**src/rtl/mac_share_sched_pkg.sv**
```systemverilog
// Shared widths, pipeline record types and small helpers for the shared
// multiply-accumulate scheduler.
package mac_share_sched_pkg;

    localparam int OPA_W = 8;
    localparam int OPB_W = 8;
    localparam int ADD_W = 16;
    localparam int RES_W = 17;
    // Internal tag width, wide enough for the largest legal requester count (8).
    localparam int TAG_W = 3;

    typedef struct packed {
        logic [OPA_W-1:0] a;
        logic [OPB_W-1:0] b;
        logic [ADD_W-1:0] m;
        logic [TAG_W-1:0] id;
        logic             valid;
    } stage_t;

    typedef struct packed {
        logic [RES_W-1:0] res;
        logic [TAG_W-1:0] id;
    } rsp_t;

    function automatic logic [TAG_W-1:0] wrap_inc(input logic [TAG_W-1:0] idx,
                                                  input int unsigned       n);
        return (idx == TAG_W'(n - 1)) ? '0 : idx + TAG_W'(1);
    endfunction

endpackage

```
**src/rtl/mac_share_sched_core.sv**
```systemverilog
// 8x8 multiply-accumulate core: res = a*b + m + cin, unsigned, as a sum of
// shifted partial products that synthesis maps onto its reduction tree.
module mac_share_sched_core
    import mac_share_sched_pkg::*;
(
    input  logic [OPA_W-1:0] a,
    input  logic [OPB_W-1:0] b,
    input  logic [ADD_W-1:0] m,
    input  logic             cin,
    output logic [RES_W-1:0] res
);

    logic [RES_W-1:0] acc;

    // NOTE: combinational blocks assign a default to every output first so no
    // path leaves a value unassigned, which would infer a latch.
    always_comb begin
        acc = RES_W'(m) + RES_W'(cin);
        for (int i = 0; i < OPB_W; i++) begin
            if (b[i]) begin
                acc = acc + (RES_W'(a) << i);
            end
        end
    end

    assign res = acc;

endmodule

```
**src/rtl/mac_share_sched_rr_arbiter.sv**
```systemverilog
// Round-robin arbiter: the first requester at or after ptr wins; the one-hot
// grant is suppressed when en is low but gnt_idx still reports the winner.
module mac_share_sched_rr_arbiter
    import mac_share_sched_pkg::*;
#(
    parameter int N = 4
) (
    input  logic [N-1:0]     req,
    input  logic [TAG_W-1:0] ptr,
    input  logic             en,
    output logic [N-1:0]     gnt,
    output logic [TAG_W-1:0] gnt_idx
);

    logic [2*N-1:0] req_dbl;
    logic [N-1:0]   req_rot;
    logic           found;
    int             sel;
    int             sum;

    always_comb begin
        req_dbl = {req, req} >> ptr;
        req_rot = req_dbl[N-1:0];
        found   = 1'b0;
        sel     = 0;
        for (int j = 0; j < N; j++) begin
            if (!found && req_rot[j]) begin
                found = 1'b1;
                sel   = j;
            end
        end
        sum = int'(ptr) + sel;
        if (sum >= N) begin
            sum = sum - N;
        end
        gnt_idx = TAG_W'(sum);
        gnt     = (found && en) ? (N'(1) << gnt_idx) : '0;
    end

endmodule

```
**src/rtl/mac_share_sched.sv**
```systemverilog
// Time-shares one multiply-accumulate core between NUM_REQ requesters through
// a two-stage (operand, result) pipeline with a tagged, backpressured response.
module mac_share_sched
    import mac_share_sched_pkg::*;
#(
    parameter int NUM_REQ = 4,
    parameter int ID_W    = 2,
    parameter int CNT_W   = 16
) (
    input  logic                     clk,
    input  logic                     rst_n,
    input  logic [NUM_REQ-1:0]       req_valid,
    output logic [NUM_REQ-1:0]       req_ready,
    input  logic [NUM_REQ*OPA_W-1:0] req_a,
    input  logic [NUM_REQ*OPB_W-1:0] req_b,
    input  logic [NUM_REQ*ADD_W-1:0] req_m,
    output logic                     rsp_valid,
    input  logic                     rsp_ready,
    output logic [RES_W-1:0]         rsp_res,
    output logic [ID_W-1:0]          rsp_id,
    output logic                     busy,
    output logic [CNT_W-1:0]         op_count
);

    stage_t           s1_q, s1_d, s1_sel;
    rsp_t             s2_q, s2_d;
    logic             s2_valid_q, s2_valid_d;
    logic [TAG_W-1:0] rr_ptr_q, rr_ptr_d;
    logic [CNT_W-1:0] op_count_q, op_count_d;

    logic             s2_load, s1_free, arb_en, grant_any;
    logic [NUM_REQ-1:0] gnt;
    logic [TAG_W-1:0] gnt_idx;
    logic [RES_W-1:0] core_res;

    assign s2_load   = s1_q.valid & (~s2_valid_q | rsp_ready);
    assign s1_free   = ~s1_q.valid | s2_load;
    // Gating with rst_n keeps req_ready low for the whole time reset is held.
    assign arb_en    = s1_free & rst_n;
    assign grant_any = |gnt;

    mac_share_sched_rr_arbiter #(.N(NUM_REQ)) u_arb (
        .req     (req_valid),
        .ptr     (rr_ptr_q),
        .en      (arb_en),
        .gnt     (gnt),
        .gnt_idx (gnt_idx)
    );

    mac_share_sched_core u_core (
        .a   (s1_q.a),
        .b   (s1_q.b),
        .m   (s1_q.m),
        .cin (1'b0),
        .res (core_res)
    );

    always_comb begin
        s1_sel = '0;
        for (int i = 0; i < NUM_REQ; i++) begin
            if (gnt[i]) begin
                s1_sel.a = req_a[i*OPA_W +: OPA_W];
                s1_sel.b = req_b[i*OPB_W +: OPB_W];
                s1_sel.m = req_m[i*ADD_W +: ADD_W];
            end
        end
        s1_sel.id    = gnt_idx;
        s1_sel.valid = 1'b1;

        s1_d = s1_q;
        if (s2_load) begin
            s1_d.valid = 1'b0;
        end
        if (grant_any) begin
            s1_d = s1_sel;
        end

        s2_d       = s2_q;
        s2_valid_d = s2_valid_q;
        if (s2_load) begin
            s2_d.res   = core_res;
            s2_d.id    = s1_q.id;
            s2_valid_d = 1'b1;
        end else if (rsp_ready) begin
            s2_valid_d = 1'b0;
        end

        rr_ptr_d   = grant_any ? wrap_inc(gnt_idx, NUM_REQ) : rr_ptr_q;
        op_count_d = op_count_q + CNT_W'(s2_valid_q & rsp_ready);
    end

    // NOTE: state registers use non-blocking assignments so every flop samples
    // the pre-edge value of the others, independent of statement order.
    always_ff @(posedge clk or negedge rst_n) begin
        if (!rst_n) begin
            s1_q       <= '0;
            s2_q       <= '0;
            s2_valid_q <= 1'b0;
            rr_ptr_q   <= '0;
            op_count_q <= '0;
        end else begin
            s1_q       <= s1_d;
            s2_q       <= s2_d;
            s2_valid_q <= s2_valid_d;
            rr_ptr_q   <= rr_ptr_d;
            op_count_q <= op_count_d;
        end
    end

    assign req_ready = gnt;
    assign rsp_valid = s2_valid_q;
    assign rsp_res   = s2_q.res;
    assign rsp_id    = ID_W'(s2_q.id);
    assign busy      = s1_q.valid | s2_valid_q;
    assign op_count  = op_count_q;

endmodule

```
**config.mk**
```make
export PLATFORM = ihp-sg13g2
export DESIGN_NAME = mac_share_sched
export DESIGN_NICKNAME = d
export VERILOG_FILES = /design/src/rtl/mac_share_sched_pkg.sv /design/src/rtl/mac_share_sched_core.sv /design/src/rtl/mac_share_sched_rr_arbiter.sv /design/src/rtl/mac_share_sched.sv
export SDC_FILE = /design/constraint.sdc
export NUM_CORES = 1
export LEC_CHECK = 0
export BUFFER_PORTS_ARGS = -buffer_cell sg13g2_buf_2
export CAP_MARGIN = 20
export CORE_MARGIN = 22
export CORE_UTILIZATION = 55
export CTS_CLUSTER_DIAMETER = 120
export DETAILED_ROUTE_END_ITERATION = 6
export PLACE_DENSITY = 0.76
export SETUP_SLACK_MARGIN = 0.4
export SYNTH_ARGS = -nofsm -noshare
export SYNTH_HDL_FRONTEND = slang
export SYNTH_SLANG_ARGS = --single-unit
```
**constraint.sdc**
```tcl
create_clock -name clk -period 5.7 [get_ports clk]
set_input_delay 0.285 -clock clk [delete_from_list [all_inputs] [get_ports clk]]
set_output_delay 0.285 -clock clk [all_outputs]
set_load 0.03 [all_outputs]
```
After elaboration in Yosys (flattened, before gate mapping) --
Index checks and enable logic that the tools add are counted.
Word-level totals: bits in registers 74, output and inout port bits 41
Cells by class: reductions and logical operators 10, equal/unequal tests 1, $add $sub $neg 12, mux-type cells 26, shift operators 2, bitwise gates (word level) 8, $lt $le $gt $ge 1
Operators by type and width (number):
- 2-to-1 mux 17 bit | 8
- 2-to-1 mux 32 bit | 4
- adder 16 x 8 -> 17 bit | 1
- adder 17 x 10 -> 17 bit | 1
- adder 17 x 11 -> 17 bit | 1
- adder 17 x 12 -> 17 bit | 1
- adder 17 x 13 -> 17 bit | 1
- adder 17 x 14 -> 17 bit | 1
- adder 17 x 15 -> 17 bit | 1
- adder 17 x 9 -> 17 bit | 1
- adder 16 x 1 -> 16 bit | 1
- 2-to-1 mux 1 bit | 9
- right shift 8 x 3 -> 4 bit | 1
- 2-to-1 mux 3 bit | 2
- adder 3 x 2 -> 4 bit | 1
- >= comparator 4 x 3 -> 1 bit, second input constant | 1
- logical AND 1 bit | 4
- 2-to-1 mux 2 bit | 2
- 2-to-1 mux 4 bit | 1
- nonzero test 2 bit | 2
- OR reduction 4 bit | 1
- left shift 1 x 3 -> 4 bit, first input constant | 1
- adder 3 x 1 -> 3 bit, second input constant | 1
- AND 1 bit | 3
- 5 further kinds | 10

Longest topological paths before layout --
Gate-level depths: netlist of the first run.
depth after elaboration 20, mapped depth 51

Modules after synthesis --
Synthesis of the first run repeated with hierarchy kept, for this count alone.
Unflattened totals: cell total of the unflattened synthesis 1793, area total of the unflattened synthesis 21462.0 µm²
By module, submodules not included:
- mac_share_sched_core | area an instance 14125.7 µm², instances 1, cells an instance 1369
- mac_share_sched | area an instance 6833.6 µm², instances 1, cells an instance 377
- mac_share_sched_rr_arbiter | area an instance 502.6 µm², instances 1, cells an instance 47

Worst setup path before layout of the first run --
OpenSTA, ideal clock, no wires.
kind reg2reg, from register s1_q[5] in the netlist's numbering, to register s2_q, in the netlist rsp_res[15], path slack -0.407 ns, stages on the path, launching flop included 48, period minus slack after synthesis 6.107 ns, setup time 0.124 ns, buffers on the path 15, arrival 5.983 ns, cell sequence dfrbpq_1 -> buf_16 -> or2_2 -> a221oi_1 -> buf_4 -> or2_1 -> a221oi_1 -> buf_4 -> a221oi_1 -> buf_4 -> mux2_1 -> nor4_2 -> buf_4 -> nand2_1 -> mux2_1 -> a22oi_1 -> buf_2 -> buf_8 -> [12 not listed] -> nor3_2 -> a21oi_2 -> buf_8 -> o21ai_1 -> buf_4 -> a221oi_1 -> or3_1 -> a221oi_1 -> buf_4 -> mux2_1 -> or4_1 -> buf_8 -> mux2_1 -> xnor2_1 -> a21oi_2 -> o21ai_1 -> a21oi_1 -> or4_1
On the way: word-level cells in the longest chain between the ends 16
Ends and longest elaborated chain:
- start, declared | RTL line mac_share_sched.sv:25 | stage_t s1_q, s1_d, s1_sel;
- start signal, assigned | RTL line mac_share_sched.sv:96 | s1_q <= '0;
- start signal, assigned | RTL line mac_share_sched.sv:102 | s1_q <= s1_d;
- adder 16 x 8 -> 17 bit | RTL line mac_share_sched_core.sv:21 | acc = acc + (RES_W'(a) << i);
- 2-to-1 mux 17 bit (*) | RTL line mac_share_sched_core.sv:20 | if (b[i]) begin
- adder 17 x 9 -> 17 bit | RTL line mac_share_sched_core.sv:21
- 2-to-1 mux 17 bit (*) | RTL line mac_share_sched_core.sv:20
- adder 17 x 10 -> 17 bit | RTL line mac_share_sched_core.sv:21
- 2-to-1 mux 17 bit (*) | RTL line mac_share_sched_core.sv:20
- adder 17 x 11 -> 17 bit | RTL line mac_share_sched_core.sv:21
- 2-to-1 mux 17 bit (*) | RTL line mac_share_sched_core.sv:20
- adder 17 x 12 -> 17 bit | RTL line mac_share_sched_core.sv:21
- 2-to-1 mux 17 bit (*) | RTL line mac_share_sched_core.sv:20
- adder 17 x 13 -> 17 bit | RTL line mac_share_sched_core.sv:21
- 2-to-1 mux 17 bit (*) | RTL line mac_share_sched_core.sv:20
- adder 17 x 14 -> 17 bit | RTL line mac_share_sched_core.sv:21
- 2-to-1 mux 17 bit (*) | RTL line mac_share_sched_core.sv:20
- adder 17 x 15 -> 17 bit | RTL line mac_share_sched_core.sv:21
- 2-to-1 mux 17 bit (*) | RTL line mac_share_sched_core.sv:20
- end signal, assigned | RTL line mac_share_sched.sv:97 | s2_q <= '0;
- end signal, assigned | RTL line mac_share_sched.sv:103 | s2_q <= s2_d;
- end, declared | RTL line mac_share_sched.sv:26 | rsp_t s2_q, s2_d;
Mark *: on every way between the ends. The rest lies on a longest branch, timed or not. A chain may end at the register's enable or synchronous reset.

Worst setup path after layout of the first run --
from register s1_q[5] in the netlist's numbering, to register s2_q, in the netlist rsp_res[14]
The elaborated chain is that of the path after synthesis.

==> impl_metrics.yaml, run 1 <==
outcome:
  status: "finished with violations"
  violations: "fanout limit, setup timing"
routing:
  dr.first_iter.drc_count: 1129
  drt-pass1-iter-count: 5
  drcViolationCount: 0
  viasPerCell: 6.409
  dr_wl_metal3_mm: 25.69
  final_antenna_net_count: 0
  metal4_length_mm: 4.337
  wl_metal2_mm: 27.55
  wl_per_cell_microns: 23.90
  wirelength_mm: 57.62
  num_vias: 15450
worst_setup_path:
  critPathMostFrequentCell: "buf_1"
  max_stage_delay_ns: 0.24
  crit_type: "reg2reg"
  critPathLaunchType: "flop"
  required_ns: 5.88
  cp_slowest_cell: "or4_1"
  critPathArrivalTime_ns: 6.51
  path_max_fanout: 5
  endpoint_kind: "flop"
timing:
  max_slew_margin_pct: 83.96
  setup_viol: 6
  rsz0062_at_grt: "yes"
  setup_ws_ns: -0.6250
  hold_viol_final: 0
  min_period_ns: 6.325
  finalCritPeriodShare_pct: 111.0
  finalMaxSlewViolations: 0
  whs_ns: 0.1814
  drv_fanout: 1
  skew_ns: 0.01185
  setup_tns_ns: -2.715
  fmax_ghz: 0.1581
  tightest_slew_ns: 0.4022
yosys:
  synth.avg_cell_area_sq_um: 11.95
  synth_top_area_share_pct: 16.58
  ys_seq_area_share_pct: 16.58
  syn_inst: 1806
  synth_cell_types: 39
  syn_nets: 1941
  synth-seq-cells: 73
  yosysWarnings: 1
  synth_common_cells: "nand2_1 (210), buf_1 (155), nor2_1 (150), o21ai_1 (129), a21oi_1 (105)"
  synthTopCellsByArea: "dfrbpq_1 (17%), nand2_1 (7.1%), mux2_1 (7.0%), o21ai_1 (5.4%), buf_1 (5.2%)"
  yosys.area.top_type: "dfrbpq_1"
  synthFlopType: "dfrbpq_1"
  synth.most_common_cell: "nand2_1"
  syn_area_sq_um: 21580
die:
  die-area_sq_um: 58590
  rows: 52
  io_pins: 176
  coreArea_sq_um: 38870
  die_w_microns: 242.1
  nWellTaps: 0
  start_util_pct: 55.50
  die_h_microns: 242.1
global_routing:
  grt_pass1_wl_mm: 90.01
  antenna_found_initial: 0
  grt_usage_pct: 12.58
  grt_max_degree: 17
  grt_pass1_vias: 14390
  grt_remaining_overflow: 0
placement:
  dp_hpwl_mm: 45.30
  post-place-ws_ns: -0.4952
  gp_congestion: 0.6478
  portBuffers: 175
cts:
  cts_made_buffers: 17
  clock_latency_ns: 0.30
  cts_tree: "done"
  ctsHoldBuffers: 0
  cts_sinks: 73
  ctsLongestPathBuffers: 2
  cts_root_buf: "buf_8"
  htree_levels: 4
  path_clk_slew_ns: 0.03
layout:
  syn_to_final_growth_pct: 24.19
  final_util_pct: 68.93
  drive_above_1_share_pct: 15.18
  nFillCells: 1992
  nNetsFinal: 2533
  diodes: 0
min_path:
  hold_path_class: "in2reg"
job:
  cap_violations: 0
## what timing repair did
action / in CTS / in global routing
pin swaps: 67 / 72
endpoints found under the setup margin: 6 / 7
gates resized for setup: 34 / 40
setup buffers: 68 / 40
## layout make-up
class	instances	area (sq um)	share of cell area (%)
sequential	73	3583	13.37
clock buffer	25	807.4	3.013
multi-input combinational	1440	15560	58.06
inverter	45	248.6	0.9277
clock inverter	7	38.10	0.1422
timing repair buffer	821	6559	24.48
## sequential cells by signal, indices dropped and copies added, names as in the netlist
| name | cells |
|---|---|
| op_count | 16 |
| rr_ptr_q | 2 |
| rsp_id | 2 |
| rsp_res | 17 |
| rsp_valid | 1 |
| s1_q | 35 |
## stage by stage
stage | std cells | area [sq um]
after floorplan | 1806 | 21610
after global placement | 2271 | 24780
after detailed placement | 2271 | 24780
after CTS | 2371 | 26270
after global routing | 2411 | 26790
final | 2411 | 26790
## worst paths after layout
path | start | endpoint | slack (ns) | cells after the start
worst max-delay path | s1_q[5]$_DFFE_PN0P_ | rsp_res[14]$_DFFE_PN0P_ | -0.63 | 48
worst min-delay path | req_m[7] | s1_q[11]$_DFFE_PN0P_ | 0.18 | 3
worst max register to register | s1_q[5]$_DFFE_PN0P_ | rsp_res[14]$_DFFE_PN0P_ | -0.63 | 48
worst min register to register | rsp_res[5]$_DFFE_PN0P_ | rsp_res[5]$_DFFE_PN0P_ | 0.28 | 2
max in group asynchronous | rst_n | rsp_res[0]$_DFFE_PN0P_ | 4.61 | 5
min in group asynchronous | rst_n | s1_q[0]$_DFFE_PN0P_ | 0.23 | 1
## kinds of logic after synthesis
kind of cell | share of synthesized area (%)
AND/OR/NAND/NOR | 37.27
AO/OA/AOI/OAI | 20.26
buffers and inverters | 12.56
XOR/XNOR | 6.258
multiplexers | 7.074
flip-flops | 16.58
## layer usage
layer	global-route usage [%]	part of all wire [%]
Metal5	0	0.076
Metal4	0.8304	7.5
Metal3	19.94	45
Metal2	30.84	48
## worst max-delay path: cells and delay by family, from the launching register on
family	cells	cell delay, ns
buffers and inverters	18	1.72
DFF	1	0.20
muxes	3	0.52
and+or+nand+nor	17	2.35
xor gates and xnor gates	2	0.31
AOI/OAI and AO/OA	8	1.13
## cells in the final DEF, fill, tap and decap left out, drive strengths merged
cell    synthesis  final
and2           40     40
nand4          41     41
a21o           39     39
and3           22     22
nor4           74     74
nand3b          8      8
or2            34     34
a21oi         110    110
nand2b         34     34
o21ai         129    129
or4            30     30
and4           36     36
nor3           65     65
xnor2          71     71
nand3          71     71
a22oi          88     88
nor2          154    154
mux2           84     84
buf           248    846
inv            45     52
a221oi         50     50
nor2b          10     10
nand2         213    213
or3            15     15
xor2           22     22
dfrbpq         73     73
Power of run 1 is left out: the tool's default activity adds up to more than one toggle a clock period on the data nets, which glitch-free logic cannot reach.
==> run 2: changes to the inputs <==
--- a/config.mk
+++ b/config.mk
@@ -5,13 +5,14 @@
 export SDC_FILE = /design/constraint.sdc
 export NUM_CORES = 1
 export LEC_CHECK = 0
+export ABC_AREA = 1
 export BUFFER_PORTS_ARGS = -buffer_cell sg13g2_buf_2
 export CAP_MARGIN = 20
 export CORE_MARGIN = 22
-export CORE_UTILIZATION = 55
+export CORE_UTILIZATION = 53
 export CTS_CLUSTER_DIAMETER = 120
 export DETAILED_ROUTE_END_ITERATION = 6
-export PLACE_DENSITY = 0.76
+export PLACE_DENSITY = 0.77
 export SETUP_SLACK_MARGIN = 0.4
 export SYNTH_ARGS = -nofsm -noshare
 export SYNTH_HDL_FRONTEND = slang
==> run 2 against run 1 <==
  * The run ends with fanout limit unresolved
  * Via count decreased by 43%
  * Critical path type unchanged
  * Final cell count down 36%
  * Synthesized area is 34% lower
  * Critical path depth rose by 8
  * Non-clock buffer count is 522 lower
==> impl_metrics.yaml, run 2 <==
outcome:
  status: "finished with violations"
  violations: "fanout limit"
layout:
  multi_input_area_sq_um: 9359
  max_flop_register: "s1_q"
  nFillCells: 1505
  drive_above_1_share_pct: 19.99
  syn_to_final_growth_pct: 18.05
  nNetsFinal: 1661
  diodes: 0
  mostFrequentLayoutCells: "nand2_1 (402), nand3_1 (212), buf_2 (176)"
  layout_commonest_cell: "nand2_1"
  largest_reg_flops: 35
  register_area_sq_um: 3587
cts:
  cts_made_buffers: 17
  clock_latency_ns: 0.30
  ctsLongestPathBuffers: 2
  path_clk_slew_ns: 0.03
  htree_levels: 4
  cts_sinks: 73
  ctsHoldBuffers: 0
  cts_root_buf: "buf_8"
  cts_tree: "done"
routing:
  wl_per_cell_microns: 21.76
  drcViolationCount: 0
  final_antenna_net_count: 0
  dr.first_iter.drc_count: 426
  drt-pass1-iter-count: 5
  viasPerCell: 5.731
  num_vias: 8774
  wirelength_mm: 33.32
worst_setup_path:
  critPathLaunchType: "flop"
  critPathMostFrequentCell: "nand2_2"
  max_stage_delay_ns: 0.22
  cp_slowest_cell: "dfrbpq_2"
  required_ns: 5.88
  reg2reg_slack_ns: 0.79
  r2r_cells: 56
  critPathArrivalTime_ns: 5.09
  crit_type: "reg2reg"
  worst-path-buf-inv: 2
  reg2reg_from: "s1_q[29]$_DFFE_PN0P_"
  path_max_fanout: 4
  endpoint_kind: "flop"
  cpLargestDelayFamily: "simple AND/OR/NAND/NOR gates"
  crit-reg2reg-capture: "rsp_res[16]$_DFFE_PN0P_"
yosys:
  synthFlopType: "dfrbpq_1"
  yosysWarnings: 1
  synth.most_common_cell: "nand2_1"
  synth-seq-cells: 73
  synth_top_area_share_pct: 25.08
  synth_common_cells: "nand2_1 (413), nand3_1 (212), inv_1 (81), dfrbpq_1 (73), nand2_2 (65)"
  syn_area_sq_um: 14260
  yosys.area.top_type: "dfrbpq_1"
  synth_cell_types: 33
  synth.avg_cell_area_sq_um: 11.29
  syn_nets: 1398
  synthTopCellsByArea: "dfrbpq_1 (25%), nand2_1 (21%), nand3_1 (13%), nand2_2 (5.0%), xnor2_1 (4.6%)"
  syn_inst: 1263
  ys_seq_area_share_pct: 25.08
timing:
  fmax_ghz: 0.2037
  setup_viol: 0
  min_period_ns: 4.910
  skew_ns: 0.006523
  tightest_slew_ns: 0.3746
  finalCritPeriodShare_pct: 86.14
  hold_viol_final: 0
  finalMaxSlewViolations: 0
  rsz0062_at_grt: "no"
  setup_tns_ns: 0
  drv_fanout: 1
  max_slew_margin_pct: 85.06
global_routing:
  grt_remaining_overflow: 0
  grt_usage_pct: 10.14
  grt_pass1_wl_mm: 51.56
  antenna_found_initial: 0
  grt_max_degree: 17
  grt_pass1_vias: 8421
placement:
  gp_congestion: 0.6378
  portBuffers: 175
  dp_hpwl_mm: 27.43
die:
  die-area_sq_um: 43280
  rows: 43
  nWellTaps: 0
  die_w_microns: 208.0
  die_h_microns: 208.0
  start_util_pct: 53.61
  io_pins: 176
  coreArea_sq_um: 26600
job:
  cap_violations: 0
min_path:
  min_from: "req_m[45]"
  min_path_cells: 3
  hold_path_class: "in2reg"
  hold_end: "s1_q[17]$_DFFE_PN0P_"
[run 2: tightest hold or removal path, cell delays in order]
cell and delay, ns:
buf_2 0.05, nand2_1 0.05, nand4_1 0.04
[run 2: logic make-up (layout without fill, tap and decap cells)]
family | Yosys count | count (layout) | share of synthesized area [%]
and+or+nand+nor | 839 | 839 | 48.76
buffers and inverters | 151 | 419 | 9.720
AOI/OAI and AO/OA | 123 | 123 | 8.528
xor gates and xnor gates | 74 | 74 | 7.531
DFF | 73 | 73 | 25.08
muxes | 3 | 3 | 0.3817
[run 2: worst max-delay path by stage]
| stage | from | endpoint | depth (start not counted) |
|---|---|---|---|
| after floorplan | s1_q[30]$_DFFE_PN0P_ | rsp_res[16]$_DFFE_PN0P_ | 54 |
| after detailed placement | s1_q[30]$_DFFE_PN0P_ | rsp_res[16]$_DFFE_PN0P_ | 55 |
| final | s1_q[29]$_DFFE_PN0P_ | rsp_res[16]$_DFFE_PN0P_ | 56 |
| after CTS | s1_q[30]$_DFFE_PN0P_ | rsp_res[16]$_DFFE_PN0P_ | 52 |
| after global placement | s1_q[30]$_DFFE_PN0P_ | rsp_res[16]$_DFFE_PN0P_ | 53 |
| after global routing | s1_q[29]$_DFFE_PN0P_ | rsp_res[16]$_DFFE_PN0P_ | 58 |
[run 2: repair_timing]
item | CTS | global route
setup buffers | 0 | 51
gates resized for setup | 0 | 24
endpoints found under the hold margin | 0 | 0
endpoints found under the setup margin | 0 | 6
[run 2: area by class of cell]
cell class,instances,share of cell area (%)
Clock inverter,7,0.2263
Clock buffer,17,4.450
Inverter,96,3.567
Sequential cell,73,21.30
Multi-Input combinational cell,1039,55.58
Timing Repair Buffer,299,14.87
[run 2: stage by stage]
step,instances,worst slack (ns),utilization [%],cell area (sq um),hold WS (ns)
after floorplan,1263,1.484,-,14260,0.2676
after detailed placement,1456,0.7062,58.60,15590,0.2748
after CTS,1480,0.6794,61.56,16380,0.1641
final,1531,0.7899,63.29,16840,0.1861
after global routing,1531,0.3004,63.29,16840,0.1615
after global placement,1456,0.8769,58.60,15590,0.2708
[run 2: routing by layer]
metal | vias to the layer above | wire, microns | global-route usage (%)
Metal4 | 2 | 1189 | 0
Metal5 | - | 24 | 0
Metal3 | 210 | 14880 | 16.80
Metal1 | 4711 | - | -
Metal2 | 3851 | 17220 | 24.62
Power of run 2 is left out for the same reason.
==> run 3: changes to the inputs <==
--- a/config.mk
+++ b/config.mk
@@ -12,7 +12,7 @@
 export CORE_UTILIZATION = 53
 export CTS_CLUSTER_DIAMETER = 120
 export DETAILED_ROUTE_END_ITERATION = 6
-export PLACE_DENSITY = 0.77
+export PLACE_DENSITY = 0.85
 export SETUP_SLACK_MARGIN = 0.4
 export SYNTH_ARGS = -nofsm -noshare
 export SYNTH_HDL_FRONTEND = slang
==> run 3 against run 2 <==
  * The run still ends with fanout limit unresolved
  * Clock-buffer cell count is the same
  * Die area is the same
  * Sequential share of layout area grew 0.086 points
  * Via count grew 2.1%
  * Maximum frequency shrank 2.0%
  * Routed wire length grew 0.17%
  * First-iteration DRC count grew 14%
  * Global-route usage shrank 0.077 points
  * Design area shrank 0.45%
  * Critical path type unchanged
==> impl_metrics.yaml, run 3 (synthesized netlist as in run 2, its figures left out) <==
outcome:
  status: "finished with violations"
  violations: "fanout limit"
worst_setup_path:
  path_max_fanout: 4
  critPathMostFrequentCell: "nand2_2"
  required_ns: 5.88
  max_stage_delay_ns: 0.21
  crit_type: "reg2reg"
  cpLargestDelayFamily: "simple AND/OR/NAND/NOR gates"
  worst-path-buf-inv: 4
  endpoint_kind: "flop"
  critPathArrivalTime_ns: 5.19
  cp_slowest_cell: "dfrbpq_2"
  critPathLaunchType: "flop"
routing:
  wl_metal2_mm: 17.66
  wirelength_mm: 33.38
  dr_wl_metal3_mm: 13.88
  num_vias: 8956
  metal4_length_mm: 1.755
  dr.first_iter.drc_count: 487
  drcViolationCount: 0
  final_antenna_net_count: 0
  drt-pass1-iter-count: 5
  wl_per_cell_microns: 21.93
  viasPerCell: 5.884
layout:
  max_flop_register: "s1_q"
  diodes: 0
  nFillCells: 1460
  mostFrequentLayoutCells: "nand2_1 (403), nand3_1 (212), buf_2 (175)"
  drive_above_1_share_pct: 19.97
  register_area_sq_um: 3585
  largest_reg_flops: 35
  syn_to_final_growth_pct: 17.52
  multi_input_area_sq_um: 9366
  nNetsFinal: 1652
  layout_commonest_cell: "nand2_1"
timing:
  fmax_ghz: 0.1996
  hold_viol_final: 0
  max_slew_margin_pct: 85.39
  rsz0062_at_grt: "no"
  skew_ns: 0.01715
  setup_tns_ns: 0
  finalCritPeriodShare_pct: 87.88
  setup_viol: 0
  tightest_slew_ns: 0.3662
  drv_fanout: 1
  min_period_ns: 5.009
  finalMaxSlewViolations: 0
cts:
  cts_tree: "done"
  ctsLongestPathBuffers: 2
  cts_sinks: 73
  cts_made_buffers: 17
  ctsHoldBuffers: 0
  htree_levels: 4
  clock_latency_ns: 0.30
  path_clk_slew_ns: 0.03
  cts_root_buf: "buf_8"
die:
  die_w_microns: 208.0
  io_pins: 176
  rows: 43
  start_util_pct: 53.61
  nWellTaps: 0
  die_h_microns: 208.0
  coreArea_sq_um: 26600
  die-area_sq_um: 43280
placement:
  portBuffers: 175
  gp_congestion: 0.6320
  dp_hpwl_mm: 27.42
global_routing:
  grt_pass1_vias: 8411
  grt_pass1_wl_mm: 52.13
  grt_remaining_overflow: 0
  antenna_found_initial: 0
  grt_max_degree: 17
  grt_usage_pct: 10.06
job:
  cap_violations: 0
min_path:
  hold_path_class: "in2reg"
-- run 3: changes by cell type in the layout (fill, tap and decap cells not counted), sizes merged --
cell,previous run,this run
buf,316,307
-- run 3: through the flow --
stage	area, sq um	util [%]	cells	hold WS (ns)	setup slack (ns)
after floorplan	14260	-	1263	0.2676	1.484
after global placement	15580	58.57	1455	0.2732	0.9559
after detailed placement	15580	58.57	1455	0.2788	0.7225
after CTS	16370	61.53	1479	0.1724	0.7046
after global routing	16760	63.00	1522	0.1547	0.2446
final	16760	63.00	1522	0.1901	0.6910
-- run 3: final cells by class --
cell class	instances	area share [%]
Clock inverter	7	0.2273
Inverter	96	3.583
Sequential cell	73	21.39
Clock buffer	17	4.471
Timing Repair Buffer	290	14.45
Multi-Input combinational cell	1039	55.88
-- run 3: worst paths after layout --
path,startpoint,to,slack (ns),depth (start not counted)
setup / recovery,s1_q[4]$_DFFE_PN0P_,rsp_res[16]$_DFFE_PN0P_,0.69,57
setup reg to reg,s1_q[4]$_DFFE_PN0P_,rsp_res[16]$_DFFE_PN0P_,0.69,57
hold reg to reg,op_count[11]$_DFF_PN0_,op_count[11]$_DFF_PN0_,0.28,1
max in group asynchronous,rst_n,rsp_res[3]$_DFFE_PN0P_,4.64,4
hold / removal,req_m[28],s1_q[16]$_DFFE_PN0P_,0.19,3
min in group asynchronous,rst_n,op_count[6]$_DFF_PN0_,0.22,1
-- run 3: routing by layer --
metal   GRT usage (%)  share of wire [%]  vias to the layer above
Metal4         0.1869                5.3                        8
Metal5              0               0.24                        -
Metal2          25.80                 53                     3977
Metal3          15.46                 42                      280
Metal1              -                  -                     4691
-- run 3: what timing repair did --
action / 4_1_cts / 5_1_grt
resized for setup: 0 / 24
endpoints found under the setup margin: 0 / 5
setup buffers: 0 / 43
endpoints found under the hold margin: 0 / 0
-- run 3: tightest hold or removal path: stages --
cell	delay, ns
buf_2	0.05
nand2_1	0.05
nand4_1	0.04
Power of run 3 is left out for the same reason.
